[src/rtl/timer_counter_param_pkg.sv]
// Shared encodings and parameter legality check for the cascadable digit timer.
// Pure declarations: no latency, no flow control.
package timer_counter_param_pkg;

    typedef enum logic {
        ARMED   = 1'b0,
        EXPIRED = 1'b1
    } tcp_state_e;

    localparam logic DIR_UP        = 1'b0;
    localparam logic DIR_DN        = 1'b1;
    localparam logic MODE_PERIODIC = 1'b0;
    localparam logic MODE_ONESHOT  = 1'b1;

    // MAX_COUNT must be reachable in WIDTH bits and leave a non-empty period.
    function automatic bit tcp_params_legal(input int unsigned w, input int unsigned m);
        longint unsigned limit;
        limit = (longint'(1) << w) - 1;
        return (w >= 1) && (w <= 31) && (m >= 1) && (longint'(m) <= limit);
    endfunction

endpackage

[src/rtl/timer_counter_param.sv]
// Up/down digit counter, periodic or one-shot; tempo/end_time/done registered (1 cycle), carry combinational.
// No backpressure: E is the only throttle, and carry feeds E of the next cascaded stage.
module timer_counter_param
    import timer_counter_param_pkg::*;
#(
    parameter int unsigned WIDTH     = 4,
    parameter int unsigned MAX_COUNT = 9
) (
    input  logic             clkt,
    input  logic             R,
    input  logic             E,
    input  logic             clr,
    input  logic             load,
    input  logic [WIDTH-1:0] load_val,
    input  logic             dir,
    input  logic             mode,
    output logic [WIDTH-1:0] tempo,
    output logic             end_time,
    output logic             done,
    output logic             carry
);

    generate
        if (!tcp_params_legal(WIDTH, MAX_COUNT)) begin : g_bad_params
            $error("timer_counter_param: MAX_COUNT must satisfy 1 <= MAX_COUNT <= 2^WIDTH-1");
        end
    endgenerate

    localparam logic [WIDTH-1:0] MAXV = WIDTH'(MAX_COUNT);
    localparam logic [WIDTH-1:0] ONE  = WIDTH'(1);

    logic [WIDTH-1:0] tempo_q, tempo_d;
    logic             end_q, end_d;
    tcp_state_e       state_q, state_d;
    logic [WIDTH-1:0] terminal;
    logic [WIDTH-1:0] reload;
    logic             at_terminal;

    assign terminal    = (dir == DIR_DN) ? '0 : MAXV;
    assign reload      = (dir == DIR_DN) ? MAXV : '0;
    assign at_terminal = (tempo_q == terminal);

    always_comb begin
        tempo_d = tempo_q;
        state_d = state_q;
        end_d   = 1'b0;
        if (clr) begin
            tempo_d = reload;
            state_d = ARMED;
        end else if (load) begin
            tempo_d = (load_val > MAXV) ? MAXV : load_val;
            state_d = ARMED;
        end else if (E && (state_q == ARMED)) begin
            if (!at_terminal) begin
                tempo_d = (dir == DIR_DN) ? (tempo_q - ONE) : (tempo_q + ONE);
            end else begin
                end_d = 1'b1;
                // One-shot parks on the terminal value instead of reloading.
                if (mode == MODE_ONESHOT) begin
                    state_d = EXPIRED;
                end else begin
                    tempo_d = reload;
                end
            end
        end
    end

    always_ff @(posedge clkt or posedge R) begin
        if (R) begin
            tempo_q <= '0;
            end_q   <= 1'b0;
            state_q <= ARMED;
        end else begin
            tempo_q <= tempo_d;
            end_q   <= end_d;
            state_q <= state_d;
        end
    end

    assign tempo    = tempo_q;
    assign end_time = end_q;
    assign done     = (state_q == EXPIRED);
    assign carry    = E && (state_q == ARMED) && at_terminal;

endmodule
[config.mk]
export PLATFORM = asap7
export DESIGN_NAME = timer_counter_param
export DESIGN_NICKNAME = d
export VERILOG_FILES = /design/src/rtl/timer_counter_param_pkg.sv /design/src/rtl/timer_counter_param.sv
export SDC_FILE = /design/constraint.sdc
export NUM_CORES = 1
export LEC_CHECK = 0
export ABC_AREA = 1
export BUFFER_PORTS_ARGS = -buffer_cell BUFx3_ASAP7_75t_R
export CORE_UTILIZATION = 51
export CORNER = BC
export CTS_CLUSTER_DIAMETER = 15
export DETAILED_ROUTE_END_ITERATION = 10
export PLACE_DENSITY_LB_ADDON = 0.1
export SYNTH_ARGS = -nofsm -noshare
export SYNTH_HDL_FRONTEND = slang
export SYNTH_SLANG_ARGS = --single-unit
[constraint.sdc]
# times in ps, capacitances in fF
create_clock -name clkt -period 325 [get_ports clkt]
set_clock_uncertainty 10 [all_clocks]
set_input_delay 16.25 -clock clkt [delete_from_list [all_inputs] [get_ports clkt]]
set_output_delay 16.25 -clock clkt [all_outputs]
set_load 2 [all_outputs]
==> results of run 1 <==
-- critical path: cells and delay by family, from the launching register on --
| kind | cells | cell delay [ps] |
|---|---|---|
| AO/OA/AOI/OAI | 3 | 53 |
| flip-flops | 1 | 74 |
| AND/OR/NAND/NOR | 3 | 62 |
-- worst max-delay path by stage --
stage | depth (start not counted) | end | slack (ps)
floorplan | 7 | tempo[0]$_DFFE_PP0P_ | 129
global placement | 6 | tempo[0]$_DFFE_PP0P_ | 114
detailed placement | 6 | tempo[0]$_DFFE_PP0P_ | 111
CTS | 6 | tempo[3]$_DFFE_PP0P_ | 109
global route | 6 | tempo[3]$_DFFE_PP0P_ | 102
finish | 6 | tempo[3]$_DFFE_PP0P_ | 108
-- routing by layer --
layer | vias to the layer above | global-route usage
M1 | 281 | -
M2 | 359 | 0.1199
M3 | 33 | 0.1115
M4 | 10 | 0.01950
M5 | 2 | 0.02585
M6 | 0 | 0
M7 | - | 0
-- metrics by stage --
stage / power, mW / cells / area, um^2 / setup WS (ps) / utilization
2_1_floorplan: 0.07613 / 82 / 9.506 / 128.7 / -
3_3_place_gp: 0.08502 / 126 / 11.46 / 114.3 / 0.6718
3_5_place_dp: 0.08524 / 126 / 11.46 / 110.7 / 0.6718
4_1_cts: 0.1070 / 131 / 11.82 / 109.3 / 0.6932
5_1_grt: 0.1102 / 131 / 11.82 / 102.0 / 0.6932
6_report: 0.1070 / 131 / 11.82 / 108.1 / 0.6932
-- state kept, by name, indices dropped and copies added, names as in the netlist --
signal and cells:
done 1, end_time 1, tempo 4
-- placed cells by master, fill, tap and decap left out, drive strengths merged, types with 3 or more instances in the layout --
cell	instances
NOR2	5
AOI21	4
TIEHI	6
XOR2	3
AO21	3
AND3	3
OA21	4
NAND3	4
AND2	8
NAND2	9
OAI21	8
INV	13
BUF	22
DFFASRHQN	6
-- area by class of cell --
cell class              count  area, um^2  share of cell area
flip-flops and latches      6       2.274              0.1924
clock buffers               3      0.2187             0.01850
tie cells                   6      0.2624             0.02219
well taps                  30      0.8748             0.07398
repair buffers             19       1.633              0.1381
inverters                  13      0.6124             0.05179
multi-input cells          54       5.949              0.5031
-- where the power goes --
| part | total, mW | internal (mW) | switching (mW) |
|---|---|---|---|
| Clock | 0.0218 | 0.0122 | 0.00952 |
| Combinational | 0.0540 | 0.0269 | 0.0271 |
| Sequential | 0.0312 | 0.0231 | 0.00805 |
| Total | 0.107 | 0.0622 | 0.0447 |
-- cells by family (layout without fill, tap and decap cells) --
| family | count (synthesis) | count (layout) | share of synthesized area |
|---|---|---|---|
| simple gates | 31 | 31 | 0.3438 |
| compound gates | 19 | 19 | 0.2229 |
| buf+inv | 16 | 35 | 0.1099 |
| flops | 6 | 6 | 0.2449 |
| xor+xnor | 3 | 3 | 0.05181 |
| fa+ha+maj | 1 | 1 | 0.02198 |
| other cells | 1 | 6 | 0.004710 |
==> out/metrics.yaml, run 1 <==
synthTopCellsByArea: "DFFASRHQNx1 (24%), OAI21x1 (10%), AND2x2 (7.5%), NAND2x1 (7.5%), NAND3x1 (6.9%)"
grt_pass1_vias: 669
yosys_warnings: 1
status: "finished, violations left"
dp_hpwl_um: 134.2
required_ps: 327
worstPathCellList: "NAND3x1, AOI21x1, NAND2x1, AOI21x1, AND2x2, AOI21x1"
crit_slowest_cell: "DFFASRHQNx1"
whs_path_depth: 4
vdd_drop_max_uv: 2387
m3WireLength_um: 73
die_w_um: 6.267
path_class: "reg -> reg"
fillerInstances: 108
setup_viol: 0
place_congestion: 0.4909
io_pins: 18
syn_inst: 77
holdCritPathClass: "in -> reg"
power.density_nw_per_um2: 9045
vias_per_cell: 5.229
maxCapViolCount: 0
layout-drive-gt1-share: 0.4158
synth_top_area_frac: 0.2449
core_area_um2: 17.06
first_iter_violations: 9
regToRegEndpoint: "tempo[3]$_DFFE_PP0P_"
cts-buffers-inserted: 3
yosys-top-cells-count: "INVx1 (11), AND2x2 (8), NAND2x1 (8), OAI21x1 (8), DFFASRHQNx1 (6)"
drc_errors: 0
wl_m2_um: 58
synth.most_common_cell: "INVx1"
arrival_ps: 219
critical_path.most_common_cell: "AOI21x1"
whs_ps: -0.1884
power.leakage_nw: 6.654
grt_max_degree: 10
initial_core_util: 0.5444
synthFlopType: "DFFASRHQNx1"
ys_seq_elements: 6
cts_tree: "built"
worst_slew_pin_slew_ps: 85.14
clockRootBuffer: "BUFx2"
yosysTopAreaCell: "DFFASRHQNx1"
antenna_left: 0
rr_worst_depth: 6
dr.pass1.iters: 2
reg2reg_slack_ps: 108
rows: 15
slowest_delay_ps: 74
dieArea_um2: 39.28
async_reset_ff_frac: 1.000
hold_end: "tempo[0]$_DFFE_PP0P_"
wl_per_cell_um: 1.176
post_cts_resized: 0
syn_area_um2: 9.287
slew_headroom: 0.7339
syn_avg_cell_area_um2: 0.1206
antenna_cells: 0
wl_um: 154
die_h_um: 6.267
path_clk_slew_ps: 9
grt_pass1_wl_um: 270
finalHoldViolCount: 1
min_period_ps: 216.9
htreeDepth: 1
port_buffers: 17
grt_setup_unrepaired: "no"
nets: 115
gr-usage-all-layers: 0.05633
tns_ps: 0
cts_buffer_depth: 2
cts.sinks: 6
dr_total_vias: 685
postCtsSetupBuffers: 0
yosysSeqAreaShare: 0.2449
route.m4.wl_um: 13
max_clock_freq_ghz: 4.609
r2r-start: "tempo[0]$_DFFE_PP0P_"
path_max_fanout: 9
finalMaxSlewViolations: 0
hp-start: "clr"
timing.critical_path.from: "tempo[0]$_DFFE_PP0P_"
finalCritPeriodShare: 0.6675
area_growth_pct: 27.32
violations: "hold timing"
start_kind: "flip-flop"
synthDistinctLibCells: 22
ctsHoldBuffers: 2
gr-total-overflow: 0
endpoint_kind: "flip-flop"
clkLatencyLatePin_ps: 26
No activity file was read; power rests on OpenSTA's default activity.
==> run 2: changes to the inputs <==
--- a/config.mk
+++ b/config.mk
@@ -5,9 +5,9 @@
 export SDC_FILE = /design/constraint.sdc
 export NUM_CORES = 1
 export LEC_CHECK = 0
-export ABC_AREA = 1
+export ABC_AREA = 0
 export BUFFER_PORTS_ARGS = -buffer_cell BUFx3_ASAP7_75t_R
-export CORE_UTILIZATION = 51
+export CORE_UTILIZATION = 47
 export CORNER = BC
 export CTS_CLUSTER_DIAMETER = 15
 export DETAILED_ROUTE_END_ITERATION = 10
==> constraint.sdc (replaced) <==
# times in ps, capacitances in fF
create_clock -name clkt -period 190 [get_ports clkt]
set_clock_uncertainty 10 [all_clocks]
set_input_delay 9.5 -clock clkt [delete_from_list [all_inputs] [get_ports clkt]]
set_output_delay 9.5 -clock clkt [all_outputs]
set_load 2 [all_outputs]
==> run 2 against run 1 <==
  * The flow now finishes without violations
  * First-iteration DRC count fell by 11%
  * Critical path depth fell by 1
  * Register-to-register slack got worse by 100 ps
  * Sequential share of layout area fell by 0.49 points
  * Setup slack got worse by 100 ps
  * Clock power rose by 67%
  * Utilization rose by 1.8 points
  * Power rose by 73%
  * Cell count rose by 1.5%
  * Critical endpoint is now carry
  * Global-route usage fell by 0.24 points
  * Count of clock-buffer cells in the layout did not move
==> out/metrics.yaml, run 2 <==
status: "complete, no violations"
layout_common_cells: "BUFx3 (24), INVx1 (11), BUFx2 (10)"
reg2reg_slack_ps: 5
post_cts_resized: 0
synthTopCellsByArea: "DFFASRHQNx1 (26%), OA21x2 (7.1%), OA211x2 (6.7%), INVx1 (5.6%), BUFx6f (5.1%)"
start_kind: "flip-flop"
final_common_cell: "BUFx3"
crit_slowest_cell: "DFFASRHQNx1"
place_congestion: 0.4845
whs_ps: 1.022
slowest_delay_ps: 45
grt_pass1_vias: 721
initial_core_util: 0.5068
syn_avg_cell_area_um2: 0.1290
synth.most_common_cell: "INVx1"
die_h_um: 6.289
hold_end: "tempo[1]$_DFFE_PP0P_"
endpoint_kind: "output port"
yosys.area_share.simple: 0.2546
antenna_left: 0
cts_buffer_depth: 2
drc_errors: 0
grt_setup_unrepaired: "no"
syn_area_um2: 8.646
dr_total_vias: 722
port_buffers: 17
slew_headroom: 0.8656
synth_comb_area_leader: "compound AO/OA/AOI/OAI gates"
cts_tree: "built"
syn_inst: 67
async_reset_ff_frac: 1.000
synthFlopType: "DFFASRHQNx1"
tns_ps: 0
dp_hpwl_um: 142.9
htreeDepth: 1
dr.pass1.iters: 3
yosys_warnings: 1
core_area_um2: 17.06
finalMaxSlewViolations: 0
setup_viol: 0
synth_top_area_frac: 0.2631
path_clk_slew_ps: 8
max_clock_freq_ghz: 5.397
path_max_fanout: 3
worst_slew_pin_slew_ps: 43.00
holdCritPathClass: "in -> reg"
rows: 15
yosysSeqAreaShare: 0.2631
regToRegEndpoint: "tempo[2]$_DFFE_PP0P_"
synthDistinctLibCells: 28
finalCritPeriodShare: 0.9752
largest_register_ffs: 4
gr-usage-all-layers: 0.05397
nets: 117
synthAdderAreaFrac: 0.02361
fillerInstances: 93
io_pins: 18
seq_area_um2: 2.274
ys_seq_elements: 6
final_cells: 133
vdd_drop_max_uv: 5701
wl_um: 164
wl_per_cell_um: 1.233
clockRootBuffer: "BUFx2"
first_iter_violations: 8
yosys.area_share.xor_xnor: 0.05734
clkLatencyLatePin_ps: 26
multi_input_area_um2: 5.409
whs_path_depth: 4
yosysTopAreaCell: "DFFASRHQNx1"
arrival_ps: 166
hp-start: "load_val[1]"
power.density_nw_per_um2: 15240
min_period_ps: 185.3
m3WireLength_um: 79
top_layer: "M5"
yosys-top-cells-count: "INVx1 (11), DFFASRHQNx1 (6), OA21x2 (6)"
rr_worst_depth: 6
area_growth_pct: 40.30
placedCellCount: 120
worstPathCellList: "BUFx3, AND3x2, OA21x2, AND3x4, BUFx3"
gr-total-overflow: 0
vias_per_cell: 5.429
cts-buffers-inserted: 3
path_class: "reg -> out"
r2r-start: "tempo[0]$_DFFE_PP0P_"
maxCapViolCount: 0
wl_m2_um: 57
power.total_mw: 0.1849
required_ps: 171
grt_max_degree: 9
route.m4.wl_um: 17
power.leakage_nw: 6.771
cts.sinks: 6
die_w_um: 6.289
synth_compound_area_frac: 0.2901
layout-drive-gt1-share: 0.5340
critical_path.most_common_cell: "BUFx3"
dieArea_um2: 39.55
finalHoldViolCount: 0
antenna_cells: 0
grt_pass1_wl_um: 286
[run 2: report_power, final]
group          internal, mW  leakage, nW  total, mW  switching (mW)
sequential           0.0392        0.648     0.0440         0.00481
combinational        0.0572         5.99      0.104          0.0473
clock                0.0209        0.130     0.0365          0.0156
[run 2: cells by family after synthesis]
| group | count (synthesis) |
|---|---|
| and+or+nand+nor | 21 |
| DFF | 6 |
| AOI/OAI and AO/OA | 21 |
| buffers and inverters | 14 |
| adders and majority gates | 1 |
| other | 1 |
| xor gates and xnor gates | 3 |
[run 2: how the worst max path moves through the flow]
| stage | start | to | cells after the start |
|---|---|---|---|
| 2_1_floorplan | tempo[1]$_DFFE_PP0P_ | tempo[2]$_DFFE_PP0P_ | 5 |
| 3_3_place_gp | tempo[0]$_DFFE_PP0P_ | tempo[2]$_DFFE_PP0P_ | 5 |
| 3_5_place_dp | tempo[0]$_DFFE_PP0P_ | tempo[2]$_DFFE_PP0P_ | 5 |
| 4_1_cts | tempo[0]$_DFFE_PP0P_ | tempo[2]$_DFFE_PP0P_ | 6 |
| 5_1_grt | tempo[0]$_DFFE_PP0P_ | carry | 5 |
| 6_report | tempo[0]$_DFFE_PP0P_ | carry | 5 |
[run 2: layer usage]
| metal | track usage | vias up |
|---|---|---|
| M1 | - | 294 |
| M2 | 0.1206 | 374 |
| M3 | 0.1024 | 41 |
| M4 | 0.01443 | 13 |
| M5 | 0.02634 | 0 |
| M6 | 0 | 0 |
| M7 | 0 | - |
[run 2: cell type report]
cell class,instances,share of cell area
clock buffer,3,0.01803
inverter,11,0.03966
multi-input combinational,46,0.4459
sequential,6,0.1875
tap,30,0.07212
tie,6,0.02163
timing repair buffer,31,0.2151
[run 2: timing repair]
item / CTS / global route
endpoints found under the setup margin: 1 / 2
hold buffers: 7 / 0
hold endpoints to repair: 9 / 0
pin swaps: 0 / 1
setup buffers: 2 / 1
[run 2: critical path, delay by kind of cell, from the launching register on]
kind / cells / cell delay (ps)
and+or+nand+nor: 2 / 44
DFF: 1 / 45
AOI/OAI and AO/OA: 1 / 21
buffers and inverters: 2 / 29
[run 2: stage by stage]
stage / worst slack (ps) / cell area [um^2] / util
after floorplan: 11.13 / 8.865 / -
after global placement: 11.68 / 11.14 / 0.6530
after detailed placement: 9.317 / 11.14 / 0.6530
after CTS: 3.569 / 12.04 / 0.7060
after global routing: 0.7996 / 12.13 / 0.7111
final: 4.714 / 12.13 / 0.7111
==> run 3: changes to the inputs <==
--- a/config.mk
+++ b/config.mk
@@ -5,7 +5,7 @@
 export SDC_FILE = /design/constraint.sdc
 export NUM_CORES = 1
 export LEC_CHECK = 0
-export ABC_AREA = 0
+export ABC_AREA = 1
 export BUFFER_PORTS_ARGS = -buffer_cell BUFx3_ASAP7_75t_R
 export CORE_UTILIZATION = 47
 export CORNER = BC
==> run 3 against run 2 <==
  * Design area grew 5.3%
  * Clock power grew 8.2%
  * Count of clock-buffer cells in the layout unchanged
  * Sequential share of layout area decreased by 0.94 points
  * Combinational power up 9.6%
  * Via count down 1.1%
  * Register-to-register slack better by 8 ps
  * Highest routed layer unchanged
  * Utilization shrank 3.5 points
  * Sequential power hardly changed
  * Critical path depth stayed put
  * Power grew 7.0%
  * Largest cell class unchanged
==> out/metrics.yaml, run 3 (same netlist as run 1, synthesis figures left out) <==
initial_core_util: 0.4915
postCtsSetupBuffers: 0
wl_m2_um: 60
grt_pass1_vias: 708
finalMaxSlewViolations: 0
path_clk_slew_ps: 10
gr-total-overflow: 0
endpoint_kind: "output port"
die_h_um: 6.445
slew_headroom: 0.8689
antenna_left: 0
final_common_cell: "BUFx3"
dr.pass1.iters: 2
wl_um: 159
power.leakage_nw: 7.506
layout_setup_ws_ps: 6.244
finalCritPeriodShare: 0.9671
dpl_worst_slack_ps: 16.36
status: "complete, no violations"
grt_setup_unrepaired: "no"
route.m4.wl_um: 10
layout-drive-gt1-share: 0.4727
path_max_fanout: 4
first_iter_violations: 11
htreeDepth: 1
m3WireLength_um: 79
clkLatencyLatePin_ps: 27
cts-buffers-inserted: 3
min_period_ps: 183.8
cts_buffer_depth: 2
top_layer: "M5"
power.density_nw_per_um2: 15480
grt_max_degree: 10
antenna_cells: 0
worst_slew_pin_slew_ps: 41.94
vdd_drop_max_uv: 4459
dp_hpwl_um: 131.2
core_area_um2: 18.90
arrival_ps: 164
cts.sinks: 6
finalHoldViolCount: 0
vias_per_cell: 5.028
die_w_um: 6.445
dieArea_um2: 41.54
place_congestion: 0.4899
layout_common_cells: "BUFx3 (22), INVx1 (10), NAND2x1 (8), OAI21x1 (8), BUFx2 (8)"
setup_viol: 0
gr-usage-all-layers: 0.05265
tns_ps: 0
final_core_util: 0.6759
io_pins: 18
area_growth_pct: 37.53
start_kind: "flip-flop"
largest_register_ffs: 4
drc_errors: 0
holdCritPathClass: "in -> reg"
maxCapViolCount: 0
clockRootBuffer: "BUFx2"
grt_pass1_wl_um: 282
max_clock_freq_ghz: 5.442
dr_total_vias: 714
path_class: "reg -> out"
required_ps: 171
reg2reg_slack_ps: 13
port_buffers: 17
rows: 16
cts_tree: "built"
nets: 124
power.total_mw: 0.1978
wl_per_cell_um: 1.120
[run 3: cell count changes in the layout (fill, tap and decap cells not counted), sizes merged, moves of 3 or more]
cell / previous run / this run
AND2: 3 / 8
AOI21: 0 / 4
BUF: 34 / 31
NAND2: 4 / 9
NAND3: 1 / 4
OA211: 5 / 0
OAI21: 1 / 8
OR3: 3 / 0
XNOR2: 3 / 0
XOR2: 0 / 3
[run 3: power by group]
group | total, mW | internal [mW] | switching [mW]
clock network | 0.0395 | 0.0210 | 0.0184
logic | 0.114 | 0.0561 | 0.0581
registers | 0.0440 | 0.0395 | 0.00455
total | 0.198 | 0.117 | 0.0811
[run 3: worst max-delay path, cell delays in order, from the launching register on]
cell	delay, ps
DFFASRHQNx1	56
NAND3x1	23
AOI21x1	11
BUFx3	17
AND2x2	16
BUFx3	13
[run 3: stage by stage]
stage | hold WS (ps) | cells | instance area (um^2)
after floorplan | -2.882 | 82 | 9.594
after global placement | 7.122 | 134 | 12.19
after detailed placement | 7.069 | 134 | 12.19
after CTS | 1.059 | 142 | 12.77
after global routing | 1.245 | 142 | 12.77
final | 1.123 | 142 | 12.77
[run 3: routing by layer]
layer | global-route usage | vias up
M6 | 0 | 0
M5 | 0.02588 | 0
M3 | 0.1064 | 33
M4 | 0.01515 | 13
M1 | - | 299
M7 | 0 | -
M2 | 0.1096 | 369
[run 3: timing repair]
item                                    4_1_cts  5_1_grt
endpoints found under the hold margin         9        0
endpoints found under the setup margin        0        0
hold buffers                                  5        0
resized for setup                             0        0
[run 3: final cells by class]
class / count / area (um^2)
Tap cell: 32 / 0.9331
Multi-Input combinational cell: 54 / 6.007
Inverter: 13 / 0.6415
Timing Repair Buffer: 28 / 2.435
Fill cell: 129 / 6.124
Tie cell: 6 / 0.2624
Sequential cell: 6 / 2.274
Clock buffer: 3 / 0.2187
[run 3: worst paths after layout]
kind / to / cells after the start / start
max: carry / 5 / tempo[3]$_DFFE_PP0P_
min: tempo[1]$_DFFE_PP0P_ / 4 / load
max reg2reg: tempo[2]$_DFFE_PP0P_ / 9 / tempo[0]$_DFFE_PP0P_
min reg2reg: done$_DFFE_PP0P_ / 2 / done$_DFFE_PP0P_
max in group asynchronous: tempo[2]$_DFFE_PP0P_ / 4 / R
min in group asynchronous: tempo[0]$_DFFE_PP0P_ / 4 / R
